===== src/rtl/id_hazard_unit.sv =====
// id_hazard_unit: load-use stall detection and registered operand-forwarding
// selects for the five-stage pipeline. The destinations of the instructions in
// EX, MEM and WB are shadowed in a three-entry in-flight scoreboard.
module id_hazard_unit #(
    parameter int REG_AW     = 5,
    parameter bit LOAD_EXTRA = 1'b0,
    parameter int CNT_W      = 16
) (
    input  logic              clk,
    input  logic              reset,
    input  logic              id_valid,
    input  logic [REG_AW-1:0] id_rs1,
    input  logic [REG_AW-1:0] id_rs2,
    input  logic              id_use1,
    input  logic              id_use2,
    input  logic [REG_AW-1:0] id_wreg,
    input  logic              id_wen,
    input  logic              id_load,
    input  logic              flush,
    output logic              stall,
    output logic [1:0]        fwd_a,
    output logic [1:0]        fwd_b,
    output logic              ex_valid,
    output logic              mem_valid,
    output logic              wb_valid,
    output logic [CNT_W-1:0]  stall_count
);

    // Forward-select encodings, matching the EX operand mux.
    localparam logic [1:0] SEL_RF  = 2'b00;
    localparam logic [1:0] SEL_MEM = 2'b01;  // producer result sits in EX/MEM
    localparam logic [1:0] SEL_WB  = 2'b10;  // producer result sits in MEM/WB

    typedef struct packed {
        logic              v;
        logic [REG_AW-1:0] wreg;
        logic              wen;
        logic              load;
    } entry_t;

    localparam entry_t BUBBLE = '{v: 1'b0, wreg: '0, wen: 1'b0, load: 1'b0};

    entry_t e_q;
    entry_t m_q;
    logic   w_v_q;  // only occupancy is ever observed for the WB entry

    entry_t     e_next;
    logic [1:0] fwd_a_next;
    logic [1:0] fwd_b_next;
    logic       haz1;
    logic       haz2;
    logic       bubble;

    // An entry produces register r. x0 never hazards and is never forwarded.
    function automatic logic match(input entry_t e, input logic [REG_AW-1:0] r);
        return e.v & e.wen & (e.wreg == r) & (r != '0);
    endfunction

    // Load-use hazard for one source operand.
    function automatic logic load_haz(input logic use_src, input logic [REG_AW-1:0] r,
                                      input entry_t e, input entry_t m);
        return use_src & ((e.load & match(e, r)) |
                          (LOAD_EXTRA & m.load & match(m, r)));
    endfunction

    // Operand select for the ID instruction once it reaches EX; nearer producer wins.
    // A matching load in E never forwards: that case is a stall instead.
    function automatic logic [1:0] sel(input logic use_src, input logic [REG_AW-1:0] r,
                                       input entry_t e, input entry_t m);
        if (use_src & match(e, r) & ~e.load)
            return SEL_MEM;
        else if (use_src & match(m, r))
            return SEL_WB;
        else
            return SEL_RF;
    endfunction

    // Hazard decision and next E entry / forward selects from current state and ID.
    always_comb begin
        // NOTE: every always_comb output gets a default first so no path can infer a latch.
        e_next     = BUBBLE;
        fwd_a_next = SEL_RF;
        fwd_b_next = SEL_RF;

        haz1   = load_haz(id_use1, id_rs1, e_q, m_q);
        haz2   = load_haz(id_use2, id_rs2, e_q, m_q);
        stall  = id_valid & ~flush & (haz1 | haz2);
        bubble = flush | stall;

        if (!bubble) begin
            e_next     = '{v: id_valid, wreg: id_wreg, wen: id_wen & id_valid, load: id_load};
            fwd_a_next = sel(id_use1, id_rs1, e_q, m_q);
            fwd_b_next = sel(id_use2, id_rs2, e_q, m_q);
        end
    end

    // Scoreboard advances every cycle; forward selects are registered alongside E.
    always_ff @(posedge clk or posedge reset) begin
        if (reset) begin
            e_q   <= BUBBLE;
            m_q   <= BUBBLE;
            w_v_q <= 1'b0;
            fwd_a <= SEL_RF;
            fwd_b <= SEL_RF;
        end else begin
            // NOTE: non-blocking assignments make M and W take the pre-edge E and M values.
            e_q   <= e_next;
            m_q   <= e_q;
            w_v_q <= m_q.v;
            fwd_a <= fwd_a_next;
            fwd_b <= fwd_b_next;
        end
    end

    // Saturating count of stall cycles.
    always_ff @(posedge clk or posedge reset) begin
        if (reset)
            stall_count <= '0;
        else if (stall && (stall_count != {CNT_W{1'b1}}))
            stall_count <= stall_count + 1'b1;
    end

    assign ex_valid  = e_q.v;
    assign mem_valid = m_q.v;
    assign wb_valid  = w_v_q;

endmodule


===== config.mk =====
export PLATFORM = ihp-sg13g2
export DESIGN_NAME = id_hazard_unit
export DESIGN_NICKNAME = d
export VERILOG_FILES = /design/src/rtl/id_hazard_unit.sv
export SDC_FILE = /design/constraint.sdc
export NUM_CORES = 1
export LEC_CHECK = 0
export BUFFER_PORTS_ARGS = -buffer_cell sg13g2_buf_2
export CORE_MARGIN = 20
export CORE_UTILIZATION = 54
export DETAILED_ROUTE_END_ITERATION = 8
export PLACE_DENSITY = 0.82
export SYNTH_ARGS = -nofsm -noshare
export SYNTH_HDL_FRONTEND = slang
export SYNTH_SLANG_ARGS = --single-unit

===== constraint.sdc =====
create_clock -name clk -period 1.7 [get_ports clk]
set_input_delay 0.255 -clock clk [delete_from_list [all_inputs] [get_ports clk]]
set_output_delay 0.255 -clock clk [all_outputs]
set_load 0.01 [all_outputs]

==> results of run 1 <==
## metrics by stage
stage	setup WS [ns]	utilization	hold slack (ns)
final	0.186	0.703	0.183
after global placement	0.127	0.671	0.211
after floorplan	0.445	-	0.212
after global routing	0.0984	0.703	0.165
after detailed placement	0.0590	0.671	0.213
after CTS	0.119	0.699	0.176
## worst register-to-register path: cells and delay by family, from the launching register on
kind / cells / stage delay (ns)
XOR/XNOR: 1 / 0.11
buffers and inverters: 1 / 0.20
AND/OR/NAND/NOR: 4 / 0.81
flip-flops: 1 / 0.26
## how the worst max path moves through the flow
stage | end | from | depth (start not counted)
global placement | e_q[4] | id_rs2[3] | 8
CTS | stall | e_q[3] | 6
global route | stall | e_q[6] | 7
floorplan | stall_count[1] | stall_count[1] | 6
finish | stall_count[1] | stall_count[1] | 6
detailed placement | stall_count[1] | id_rs2[1] | 7
## cells by family (layout without fill, tap and decap cells)
family                    Yosys count  count (layout)  share of synthesized area
DFF                                36              36                      0.541
and+or+nand+nor                    77              77                      0.226
xor gates and xnor gates           31              31                      0.138
AOI/OAI and AO/OA                  10              10                     0.0328
buffers and inverters              21              92                     0.0456
muxes                               3               3                     0.0167
## layout by cell type (no fill, tap or decap)
| master | synthesis | routed |
|---|---|---|
| inv_1 | 17 | 21 |
| nor3_2 | 1 | 1 |
| mux2_1 | 3 | 3 |
| xnor2_1 | 8 | 8 |
| nor2b_1 | 1 | 1 |
| buf_1 | 0 | 13 |
| a22oi_1 | 1 | 1 |
| buf_4 | 1 | 10 |
| a21o_1 | 1 | 1 |
| nor2_1 | 12 | 12 |
| nand4_1 | 7 | 7 |
| a21oi_1 | 3 | 3 |
| and4_1 | 3 | 3 |
| a221oi_1 | 2 | 2 |
| xor2_1 | 23 | 23 |
| nor4_1 | 13 | 13 |
| and2_1 | 1 | 1 |
| o21ai_1 | 3 | 3 |
| or2_1 | 2 | 2 |
| nor3_1 | 12 | 12 |
| or4_1 | 1 | 1 |
| dfrbpq_1 | 36 | 36 |
| buf_2 | 2 | 48 |
| nand3_1 | 11 | 11 |
| nand2b_1 | 2 | 2 |
| nor4_2 | 1 | 1 |
| nand2_1 | 10 | 10 |
## flip-flops by register name, indices dropped and copies added, names as in the netlist
| register | flops |
|---|---|
| stall_count | 16 |
| e_q | 7 |
| m_q | 6 |
| fwd_a | 2 |
| fwd_b | 2 |
| ex_valid | 1 |
| mem_valid | 1 |
| wb_valid | 1 |
## metal layers
metal | share of wire | global-route usage
Metal5 | 0 | 0
Metal4 | 0.017 | 0
Metal3 | 0.44 | 0.0978
Metal2 | 0.54 | 0.151
## power by group through the flow
stage                     sequential [mW]  combinational, mW  clock, mW
final                                1.17             0.0848      0.381
after global routing                 1.17             0.0933      0.426
after CTS                            1.17             0.0842      0.388
after detailed placement             1.18             0.0837          0
after global placement               1.18             0.0815          0
after floorplan                      1.18             0.0433          0
## layout make-up
| cell class | instances | area (um^2) |
|---|---|---|
| Sequential cell | 36 | 1760 |
| Clock buffer | 9 | 131 |
| Clock inverter | 4 | 21.8 |
| Inverter | 17 | 92.5 |
| Timing Repair Buffer | 62 | 544 |
| Fill cell | 263 | 1650 |
| Multi-Input combinational cell | 121 | 1350 |
## repair_timing
item,4_1_cts,5_1_grt
gates resized for setup,0,0
setup endpoints to repair,0,1
setup buffers,0,2
==> results by group, run 1 <==
Outcome
  – Status: complete, no violations

Die
  – Site row count: 19
  – Die Wd: 118 um
  – Core area: 0.00555 mm^2
  – Die Ht: 118 um
  – Tapcells: 0
  – Die ar.: 0.0139 mm^2
  – IO Pins: 47
  – Initial core utilization: 0.587

Placement
  – Dpl cell area: 0.00373 mm^2
  – Final HPWL DP: 4720 um
  – I/O Buffers: 46
  – Post-Place Cells: 234
  – RD Place Congestion: 0.517

Global routing
  – First-pass GRT wire length: 9300 um
  – Antenna violations before repair: 0
  – Largest net degree at the start of global routing: 9
  – Number of global-route vias before repair: 1514
  – GRT Total Usage: 0.0606
  – Gr ovfl total: 0

Power
  – Clock power share: 0.234
  – Sw Pwr: 0.238 mW
  – Switching share of power: 0.146
  – Power per cell area: 418 mW/mm^2
  – Sequential fraction of design power: 0.714
  – Internal: 1.39 mW
  – Gate power share: 0.052
  – Total power: 1.63 mW
  – Worst vdd ir: 0.00230 V
  – Static Leak: 123 nW

Drt
  – DRT antenna net count: 0
  – Routed length per instance: 23.7 um
  – Post-Route WL: 5900 um
  – DR WL Metal3: 2590 um
  – Via-per-instance ratio: 5.77
  – Vias: 1437
  – DRT iter0 DRCs: 59
  – Drt drc: 0
  – Metal2 wire length: 3210 um
  – Metal4 WL post-DR: 103 um
  – First-pass iteration count of the detailed router: 4

Worst hold path
  – Worst min path class: in -> reg
  – WHS Path Cells: 3
  – Min-Delay Endpoint: e_q[2]
  – Hold Path Origin: id_wreg[0]

Logic synthesis
  – Register bit count reported by yosys: 36
  – Post-synthesis average cell area: 18.3 um^2
  – Share of Yosys cell area claimed by the top area cell type: 0.541
  – Seq/Total Area, Yosys: 0.541
  – Post-Synthesis Cells: 178
  – Synth Warn #: 1
  – Most frequent cells after synthesis: 36 x dfrbpq_1, 23 x xor2_1, 17 x inv_1
  – Dominant synthesized flop cell: dfrbpq_1
  – Cell taking the most area after synthesis: dfrbpq_1
  – Synth Cell Area: 0.00326 mm^2
  – Area contributors post-synth: dfrbpq_1 54%, xor2_1 10%, nor4_1 4.3%
  – Yosys cell types: 27
  – Most common cell in the netlist: dfrbpq_1
  – Synthesized net count: 201

Setup path
  – CP arrival: 1.60 ns
  – Critical Path Source Type: register
  – Crit path max fanout: 8
  – Crit end category: register
  – Worst reg2reg startpoint: stall_count[1]
  – Buf/Inv on CP: 1
  – Crit path required time: 1.79 ns
  – Setup CP Type: reg -> reg
  – Ordered list of cells on the worst path: and4_1 > nand4_1 > nor4_2 > buf_2 > nor4_1 > xor2_1
  – Slowest cell delay on critical path: 0.29 ns
  – Capturing point of the worst reg2reg path: stall_count[1]
  – Reg2reg path depth: 6
  – Register-to-register setup slack: 0.19 ns
  – Crit-path slowest cell: nor4_2
  – Crit-path leading delay family: simple AND/OR/NAND/NOR gates

Finish
  – Synth-to-Final Area Change: 19.6%
  – Fin area: 0.00390 mm^2
  – Final non-filler cell total: 249
  – # diodes: 0
  – Layout Nets: 270
  – Share of cells above drive strength 1: 0.241

STA
  – Tmin final: 1.51 ns
  – TNS Setup: 0 ns
  – Slew HR: 0.877
  – RSZ-0062 raised after global routing: false
  – Period utilization: 0.891
  – Maximum clock rate: 661 MHz
  – Max-fanout violation count: 0
  – Setup Viol. Count Final: 0
  – Hold Vio Cnt, Final: 0
  – Worst Tran Pin Value: 0.308 ns
  – Final Max Slew Viols: 0
  – Worst Clk Skew: 0.00578 ns

CTS
  – Root buf cell: buf_4
  – CTS Buf Count: 9
  – Clock sink count: 36
  – CTS max path bufs: 2
  – Worst-skew pair later-pin latency: 0.22 ns
  – TritonCTS clock tree: built
  – Hold-fix buffers, CTS: 0
  – Worst-path clk slew: 0.04 ns
  – H-Tree Level Count: 3

Job
  – Max Cap Violations: 0
(Power assumes the default switching activity.)
==> run 2, diff against run 1 <==
--- a/config.mk
+++ b/config.mk
@@ -5,7 +5,7 @@
 export SDC_FILE = /design/constraint.sdc
 export NUM_CORES = 1
 export LEC_CHECK = 0
-export BUFFER_PORTS_ARGS = -buffer_cell sg13g2_buf_2
+export BUFFER_PORTS_ARGS = -buffer_cell sg13g2_buf_4
 export CORE_MARGIN = 20
 export CORE_UTILIZATION = 54
 export DETAILED_ROUTE_END_ITERATION = 8
==> run 2 against run 1 <==
Effect of this change: clock skew up 0.00051 ns; non-clock buffer count fell by 1; sequential share of layout area shrank 2.6 points; routed wire length increased by 12%; clock power grew 5%; flip-flop and latch count is the same; setup slack got worse by 0.070 ns; die area stayed put; register-to-register slack worse by 0.05 ns; critical path type is now reg -> out; largest cell class unchanged; largest power group unchanged; highest routed layer unchanged.
==> results by group, run 2 (synthesis gave the netlist of run 1 again) <==
STA
  – TNS Setup: 0 ns (unchanged)
  – Tmin final: 1.58 ns (was 1.51 ns)
  – Worst Clk Skew: 0.00629 ns (was 0.00578 ns)
  – Max-fanout violation count: 0 (unchanged)
  – Final Max Slew Viols: 0 (unchanged)
  – Setup Viol. Count Final: 0 (unchanged)
  – Period utilization: 0.931 (was 0.891)
  – Slew HR: 0.870 (was 0.877)
  – Hold Vio Cnt, Final: 0 (unchanged)
  – Worst Tran Pin Value: 0.326 ns (was 0.308 ns)
  – RSZ-0062 raised after global routing: false (unchanged)
  – Maximum clock rate: 632 MHz (was 661 MHz)

CTS
  – TritonCTS clock tree: built (unchanged)
  – Clock sink count: 36 (unchanged)
  – Root buf cell: buf_4 (unchanged)
  – Worst-path clk slew: 0.04 ns (about the same)
  – CTS max path bufs: 2 (unchanged)
  – Worst-skew pair later-pin latency: 0.22 ns (about the same)
  – CTS Buf Count: 9 (unchanged)
  – H-Tree Level Count: 3 (unchanged)
  – Post-CTS Resized: 0 (unchanged)

Die
  – IO Pins: 47 (unchanged)
  – Die ar.: 0.0139 mm^2 (unchanged)
  – Die Ht: 118 um (unchanged)
  – Tapcells: 0 (unchanged)
  – Site row count: 19 (unchanged)
  – Core area: 0.00555 mm^2 (unchanged)
  – Initial core utilization: 0.587 (unchanged)
  – Die Wd: 118 um (unchanged)

Setup path
  – Critical Path Source: e_q[6] (was stall_count[1])
  – Capturing point of the worst reg2reg path: stall_count[3] (was stall_count[1])
  – Slowest cell delay on critical path: 0.21 ns (was 0.29 ns)
  – Critical Path Source Type: register (unchanged)
  – Crit path required time: 1.44 ns (was 1.79 ns)
  – Worst reg2reg startpoint: stall_count[1] (unchanged)
  – Ordered list of cells on the worst path: xor2_1 > nor4_1 > a22oi_1 > buf_4 > buf_1 > nor2_1 > buf_4 (was and4_1 > nand4_1 > nor4_2 > buf_2 > nor4_1 > xor2_1)
  – Setup CP Type: reg -> out (was reg -> reg)
  – Reg2reg path depth: 6 (unchanged)
  – Crit-path most repeated cell: buf_4
  – Crit-path slowest cell: dfrbpq_1 (was nor4_2)
  – Crit end category: primary output (was register)
  – Crit path max fanout: 6 (was 8)
  – CP arrival: 1.33 ns (was 1.60 ns)
  – Setup crit end: stall (was stall_count[1])
  – Register-to-register setup slack: 0.14 ns (was 0.19 ns)

Placement
  – RD Place Congestion: 0.514 (was 0.517)
  – Final HPWL DP: 5250 um (was 4720 um)
  – I/O Buffers: 46 (unchanged)

Finish
  – Synth-to-Final Area Change: 27.0% (was 19.6%)
  – Reg with most FFs: stall_count (unchanged)
  – Layout Nets: 269 (was 270)
  – Final core utilization: 0.746 (was 0.703)
  – Top flop regs: stall_count x16, e_q x7, m_q x6 (unchanged)
  – Commonest non-fill, non-tap cell in the layout: buf_4 (was buf_2)
  – Sequential cell area: 0.00176 mm^2 (unchanged)
  – Share of cells above drive strength 1: 0.238 (was 0.241)
  – Most frequent cells in the layout: 56 x buf_4, 36 x dfrbpq_1, 23 x xor2_1 (was 48 x buf_2, 36 x dfrbpq_1, 23 x xor2_1)
  – Multi-input logic area: 0.00135 mm^2 (unchanged)
  – # diodes: 0 (unchanged)
  – # fillers: 227 (was 263)
  – Max reg flops: 16 (unchanged)

Job
  – Max Cap Violations: 0 (unchanged)

Global routing
  – First-pass GRT wire length: 10500 um (was 9300 um)
  – Gr ovfl total: 0 (unchanged)
  – Largest net degree at the start of global routing: 9 (unchanged)
  – GRT Total Usage: 0.0686 (was 0.0606)
  – Number of global-route vias before repair: 1600 (was 1514)
  – Antenna violations before repair: 0 (unchanged)

Drt
  – Vias: 1559 (was 1437)
  – First-pass iteration count of the detailed router: 4 (unchanged)
  – Routed length per instance: 26.6 um (was 23.7 um)
  – DRT antenna net count: 0 (unchanged)
  – DRT iter0 DRCs: 59 (unchanged)
  – Drt drc: 0 (unchanged)
  – Via-per-instance ratio: 6.29 (was 5.77)
  – Post-Route WL: 6610 um (was 5900 um)

Power
  – Sw Pwr: 0.257 mW (was 0.238 mW)
  – Power per cell area: 401 mW/mm^2 (was 418 mW/mm^2)
  – Switching share of power: 0.154 (was 0.146)
  – Static Leak: 118 nW (was 123 nW)
  – Internal: 1.41 mW (was 1.39 mW)
  – Sequential fraction of design power: 0.701 (was 0.714)
  – Worst vdd ir: 0.00439 V (was 0.00230 V)
  – Gate power share: 0.059 (was 0.052)
  – Clock power share: 0.240 (was 0.234)

Outcome
  – Status: complete, no violations (unchanged)

Worst hold path
  – Worst min path class: in -> reg (unchanged)
## run 2: cell types whose count changed in the layout (fill, tap and decap cells not counted), sizes merged
cell  change
buf       -1
## run 2: worst min path at each step
stage,start,slack [ns],depth (start not counted),endpoint
detailed placement,mem_valid,0.22,0,wb_valid
CTS,id_wreg[0],0.17,3,e_q[2]
global route,id_wreg[1],0.17,3,e_q[3]
floorplan,e_q[1],0.21,0,m_q[1]
global placement,mem_valid,0.22,0,wb_valid
finish,id_load,0.18,3,e_q[0]
## run 2: repair_timing
| action | CTS | global route |
|---|---|---|
| setup endpoints to repair | 0 | 2 |
| hold buffers | 0 | 0 |
| setup buffers | 0 | 4 |
## run 2: per-layer routing
metal,up-vias,wire (um),global-route usage
Metal1,786,-,-
Metal2,709,3490,0.177
Metal3,64,2830,0.106
Metal4,0,294,0
Metal5,-,0,0
## run 2: power by group through the flow
| stage | Clock [mW] | Combinational (mW) | Sequential, mW |
|---|---|---|---|
| finish | 0.399 | 0.0978 | 1.17 |
| global route | 0.439 | 0.107 | 1.17 |
| global placement | 0 | 0.0922 | 1.18 |
| CTS | 0.405 | 0.0972 | 1.17 |
| floorplan | 0 | 0.0433 | 1.18 |
| detailed placement | 0 | 0.0966 | 1.18 |
## run 2: cell type report
class | count | share of cell area
Multi-Input combinational cell | 121 | 0.325
Timing Repair Buffer | 61 | 0.190
Clock buffer | 9 | 0.0315
Clock inverter | 4 | 0.00526
Sequential cell | 36 | 0.426
Inverter | 17 | 0.0223
## run 2: worst max-delay path: cells and delay by family (launching register included)
kind | cells | cell delay [ns]
buf+inv | 3 | 0.35
xor+xnor | 1 | 0.12
flops | 1 | 0.21
compound gates | 1 | 0.12
simple gates | 2 | 0.30
## run 2: metrics by stage
step / hold slack [ns] / total power [mW] / instances / area [um^2] / setup WS (ns)
floorplan: 0.212 / 1.22 / 178 / 3260 / 0.445
global placement: 0.215 / 1.27 / 231 / 3950 / 0.133
detailed placement: 0.222 / 1.28 / 231 / 3950 / 0.0472
CTS: 0.171 / 1.67 / 244 / 4110 / 0.0123
global route: 0.167 / 1.71 / 248 / 4140 / 0.00716
finish: 0.179 / 1.66 / 248 / 4140 / 0.117
==> run 3, diff against run 2 <==
--- a/config.mk
+++ b/config.mk
@@ -6,10 +6,12 @@
 export NUM_CORES = 1
 export LEC_CHECK = 0
 export BUFFER_PORTS_ARGS = -buffer_cell sg13g2_buf_4
+export CELL_PAD_IN_SITES_DETAIL_PLACEMENT = 0
+export CELL_PAD_IN_SITES_GLOBAL_PLACEMENT = 1
 export CORE_MARGIN = 20
-export CORE_UTILIZATION = 54
+export CORE_UTILIZATION = 43
 export DETAILED_ROUTE_END_ITERATION = 8
-export PLACE_DENSITY = 0.82
+export PLACE_DENSITY_LB_ADDON = 0.1
 export SYNTH_ARGS = -nofsm -noshare
 export SYNTH_HDL_FRONTEND = slang
 export SYNTH_SLANG_ARGS = --single-unit
==> run 3 against run 2 <==
Effect of this change: setup slack improved by 0.073 ns; combinational power fell by 0.8%; routed wire length is 5.9% lower; critical path type unchanged; critical endpoint unchanged; largest power group unchanged.
==> results by group, run 3 (synthesis gave the netlist of run 1 again) <==
STA
  – Maximum clock rate: 662 MHz (was 632 MHz)
  – WHS: 0.177 ns (was 0.179 ns)
  – Slew HR: 0.863 (was 0.870)
  – Worst Tran Pin Value: 0.344 ns (was 0.326 ns)
  – Final Max Slew Viols: 0 (unchanged)
  – Worst Clk Skew: 0.00343 ns (was 0.00629 ns)
  – TNS Setup: 0 ns (unchanged)
  – Max-fanout violation count: 0 (unchanged)
  – Hold Vio Cnt, Final: 0 (unchanged)
  – Tmin final: 1.51 ns (was 1.58 ns)
  – Period utilization: 0.889 (was 0.931)
  – RSZ-0062 raised after global routing: false (unchanged)
  – Setup Viol. Count Final: 0 (unchanged)

Power
  – Static Leak: 218 nW (was 118 nW)
  – Internal: 1.41 mW (about the same)
  – Power per cell area: 401 mW/mm^2 (about the same)
  – Clock power share: 0.236 (was 0.240)
  – Sequential fraction of design power: 0.706 (was 0.701)
  – Worst vdd ir: 0.00429 V (was 0.00439 V)
  – Gate power share: 0.059 (about the same)
  – Sw Pwr: 0.245 mW (was 0.257 mW)
  – Switching share of power: 0.148 (was 0.154)

Setup path
  – Slowest cell delay on critical path: 0.24 ns (was 0.21 ns)
  – Worst reg2reg startpoint: e_q[6] (was stall_count[1])
  – Buf/Inv on CP: 1 (was 3)
  – Setup CP Type: reg -> out (unchanged)
  – Ordered list of cells on the worst path: xor2_1 > nor4_1 > a22oi_1 > nor2_1 > buf_4 (was xor2_1 > nor4_1 > a22oi_1 > buf_4 > buf_1 > nor2_1 > buf_4)
  – Register-to-register setup slack: 0.22 ns (was 0.14 ns)
  – CP arrival: 1.26 ns (was 1.33 ns)
  – Crit end category: primary output (unchanged)
  – Crit path max fanout: 7 (was 6)
  – Critical Path Source Type: register (unchanged)
  – Crit-path slowest cell: a22oi_1 (was dfrbpq_1)
  – Capturing point of the worst reg2reg path: stall_count[1] (was stall_count[3])
  – Reg2reg path depth: 6 (unchanged)
  – Crit path required time: 1.44 ns (about the same)
  – Crit-path leading delay family: simple AND/OR/NAND/NOR gates (was buffers and inverters)

Drt
  – Drt drc: 0 (unchanged)
  – DRT antenna net count: 0 (unchanged)
  – Metal4 WL post-DR: 49 um (was 294 um)
  – Routed length per instance: 25.3 um (was 26.6 um)
  – Metal2 wire length: 3380 um (was 3490 um)
  – Via-per-instance ratio: 5.88 (was 6.29)
  – Vias: 1446 (was 1559)
  – Post-Route WL: 6220 um (was 6610 um)
  – First-pass iteration count of the detailed router: 4 (unchanged)
  – DRT iter0 DRCs: 100 (was 59)
  – DR WL Metal3: 2790 um (was 2830 um)

CTS
  – H-Tree Level Count: 3 (unchanged)
  – Clock sink count: 36 (unchanged)
  – Setup bufs post-CTS: 0 (unchanged)
  – Worst-path clk slew: 0.04 ns (about the same)
  – TritonCTS clock tree: built (unchanged)
  – Worst-skew pair later-pin latency: 0.22 ns (about the same)
  – Hold-fix buffers, CTS: 0 (unchanged)
  – Post-CTS Resized: 0 (unchanged)
  – Root buf cell: buf_4 (unchanged)
  – CTS Buf Count: 9 (unchanged)
  – CTS max path bufs: 2 (unchanged)

Global routing
  – GRT Total Usage: 0.0567 (was 0.0686)
  – Largest net degree at the start of global routing: 9 (unchanged)
  – Gr ovfl total: 0 (unchanged)
  – Number of global-route vias before repair: 1536 (was 1600)
  – First-pass GRT wire length: 9860 um (was 10500 um)
  – Antenna violations before repair: 0 (unchanged)

Worst hold path
  – Worst min path class: in -> reg (unchanged)
  – Min-Delay Endpoint: e_q[3] (was e_q[0])
  – Hold Path Origin: id_wreg[1] (was id_load)
  – WHS Path Cells: 3 (unchanged)

Placement
  – Post-Place Cells: 233 (was 231)
  – Final HPWL DP: 5080 um (was 5250 um)
  – Dpl cell area: 0.00397 mm^2 (was 0.00395 mm^2)
  – RD Place Congestion: 0.494 (was 0.514)
  – I/O Buffers: 46 (unchanged)

Finish
  – Max reg flops: 16 (unchanged)
  – Final non-filler cell total: 246 (was 248)
  – Final core utilization: 0.571 (was 0.746)
  – Fin area: 0.00412 mm^2 (was 0.00414 mm^2)
  – Share of cells above drive strength 1: 0.240 (was 0.238)
  – Layout Nets: 267 (was 269)
  – Synth-to-Final Area Change: 26.4% (was 27.0%)
  – Most frequent cells in the layout: 55 x buf_4, 36 x dfrbpq_1, 23 x xor2_1 (was 56 x buf_4, 36 x dfrbpq_1, 23 x xor2_1)
  – Sequential cell area: 0.00176 mm^2 (unchanged)
  – # diodes: 0 (unchanged)
  – # fillers: 399 (was 227)
  – Commonest non-fill, non-tap cell in the layout: buf_4 (unchanged)
  – Reg with most FFs: stall_count (unchanged)
  – Multi-input logic area: 0.00135 mm^2 (unchanged)
  – Top flop regs: stall_count x16, e_q x7, m_q x6 (unchanged)

Die
  – Die Ht: 127 um (was 118 um)
  – Tapcells: 0 (unchanged)
  – Die Wd: 127 um (was 118 um)
  – Initial core utilization: 0.451 (was 0.587)
  – Die ar.: 0.0161 mm^2 (was 0.0139 mm^2)
  – IO Pins: 47 (unchanged)
  – Core area: 0.00722 mm^2 (was 0.00555 mm^2)
  – Site row count: 22 (was 19)

Outcome
  – Status: complete, no violations (unchanged)

Job
  – Max Cap Violations: 0 (unchanged)
## run 3: changes by cell type in the layout (fill, tap and decap cells not counted)
cell,change
buf_1,-2
buf_4,-1
buf_2,+1
## run 3: how the worst max path moves through the flow
stage	start	to	slack, ns	depth (start not counted)
finish	e_q[6]	stall	0.19	5
floorplan	stall_count[1]	stall_count[1]	0.44	6
global route	e_q[6]	stall	0.02	5
detailed placement	id_rs2[4]	stall_count[1]	0.13	7
global placement	id_rs2[4]	stall_count[1]	0.18	7
CTS	e_q[6]	stall	0.17	5
## run 3: power groups by stage
| stage | registers (mW) | clock network (mW) | logic [mW] |
|---|---|---|---|
| floorplan | 1.18 | 0 | 0.0433 |
| global placement | 1.18 | 0 | 0.0948 |
| detailed placement | 1.18 | 0 | 0.0966 |
| CTS | 1.17 | 0.400 | 0.0970 |
| global route | 1.17 | 0.432 | 0.108 |
| finish | 1.17 | 0.389 | 0.0970 |
## run 3: per-layer routing
| layer | track usage | part of all wire |
|---|---|---|
| Metal3 | 0.0883 | 0.45 |
| Metal4 | 0 | 0.0079 |
| Metal2 | 0.146 | 0.54 |
| Metal5 | 0 | 0 |
## run 3: cell type report
type / instances / share of cell area
Sequential cell: 36 / 0.428
Multi-Input combinational cell: 121 / 0.327
Timing Repair Buffer: 59 / 0.186
Clock buffer: 9 / 0.0317
Inverter: 17 / 0.0224
Clock inverter: 4 / 0.00528
## run 3: stage by stage
stage	total power, mW	setup slack (ns)
6_report	1.65	0.189
5_1_grt	1.71	0.0170
4_1_cts	1.66	0.165
3_5_place_dp	1.28	0.126
3_3_place_gp	1.27	0.178
2_1_floorplan	1.22	0.445
## run 3: worst register-to-register path, stage delays in order, from the launching register on
cell	delay (ns)
dfrbpq_1	0.21
xor2_1	0.11
nor4_1	0.23
a22oi_1	0.24
buf_1	0.20
nor4_1	0.22
xor2_1	0.14
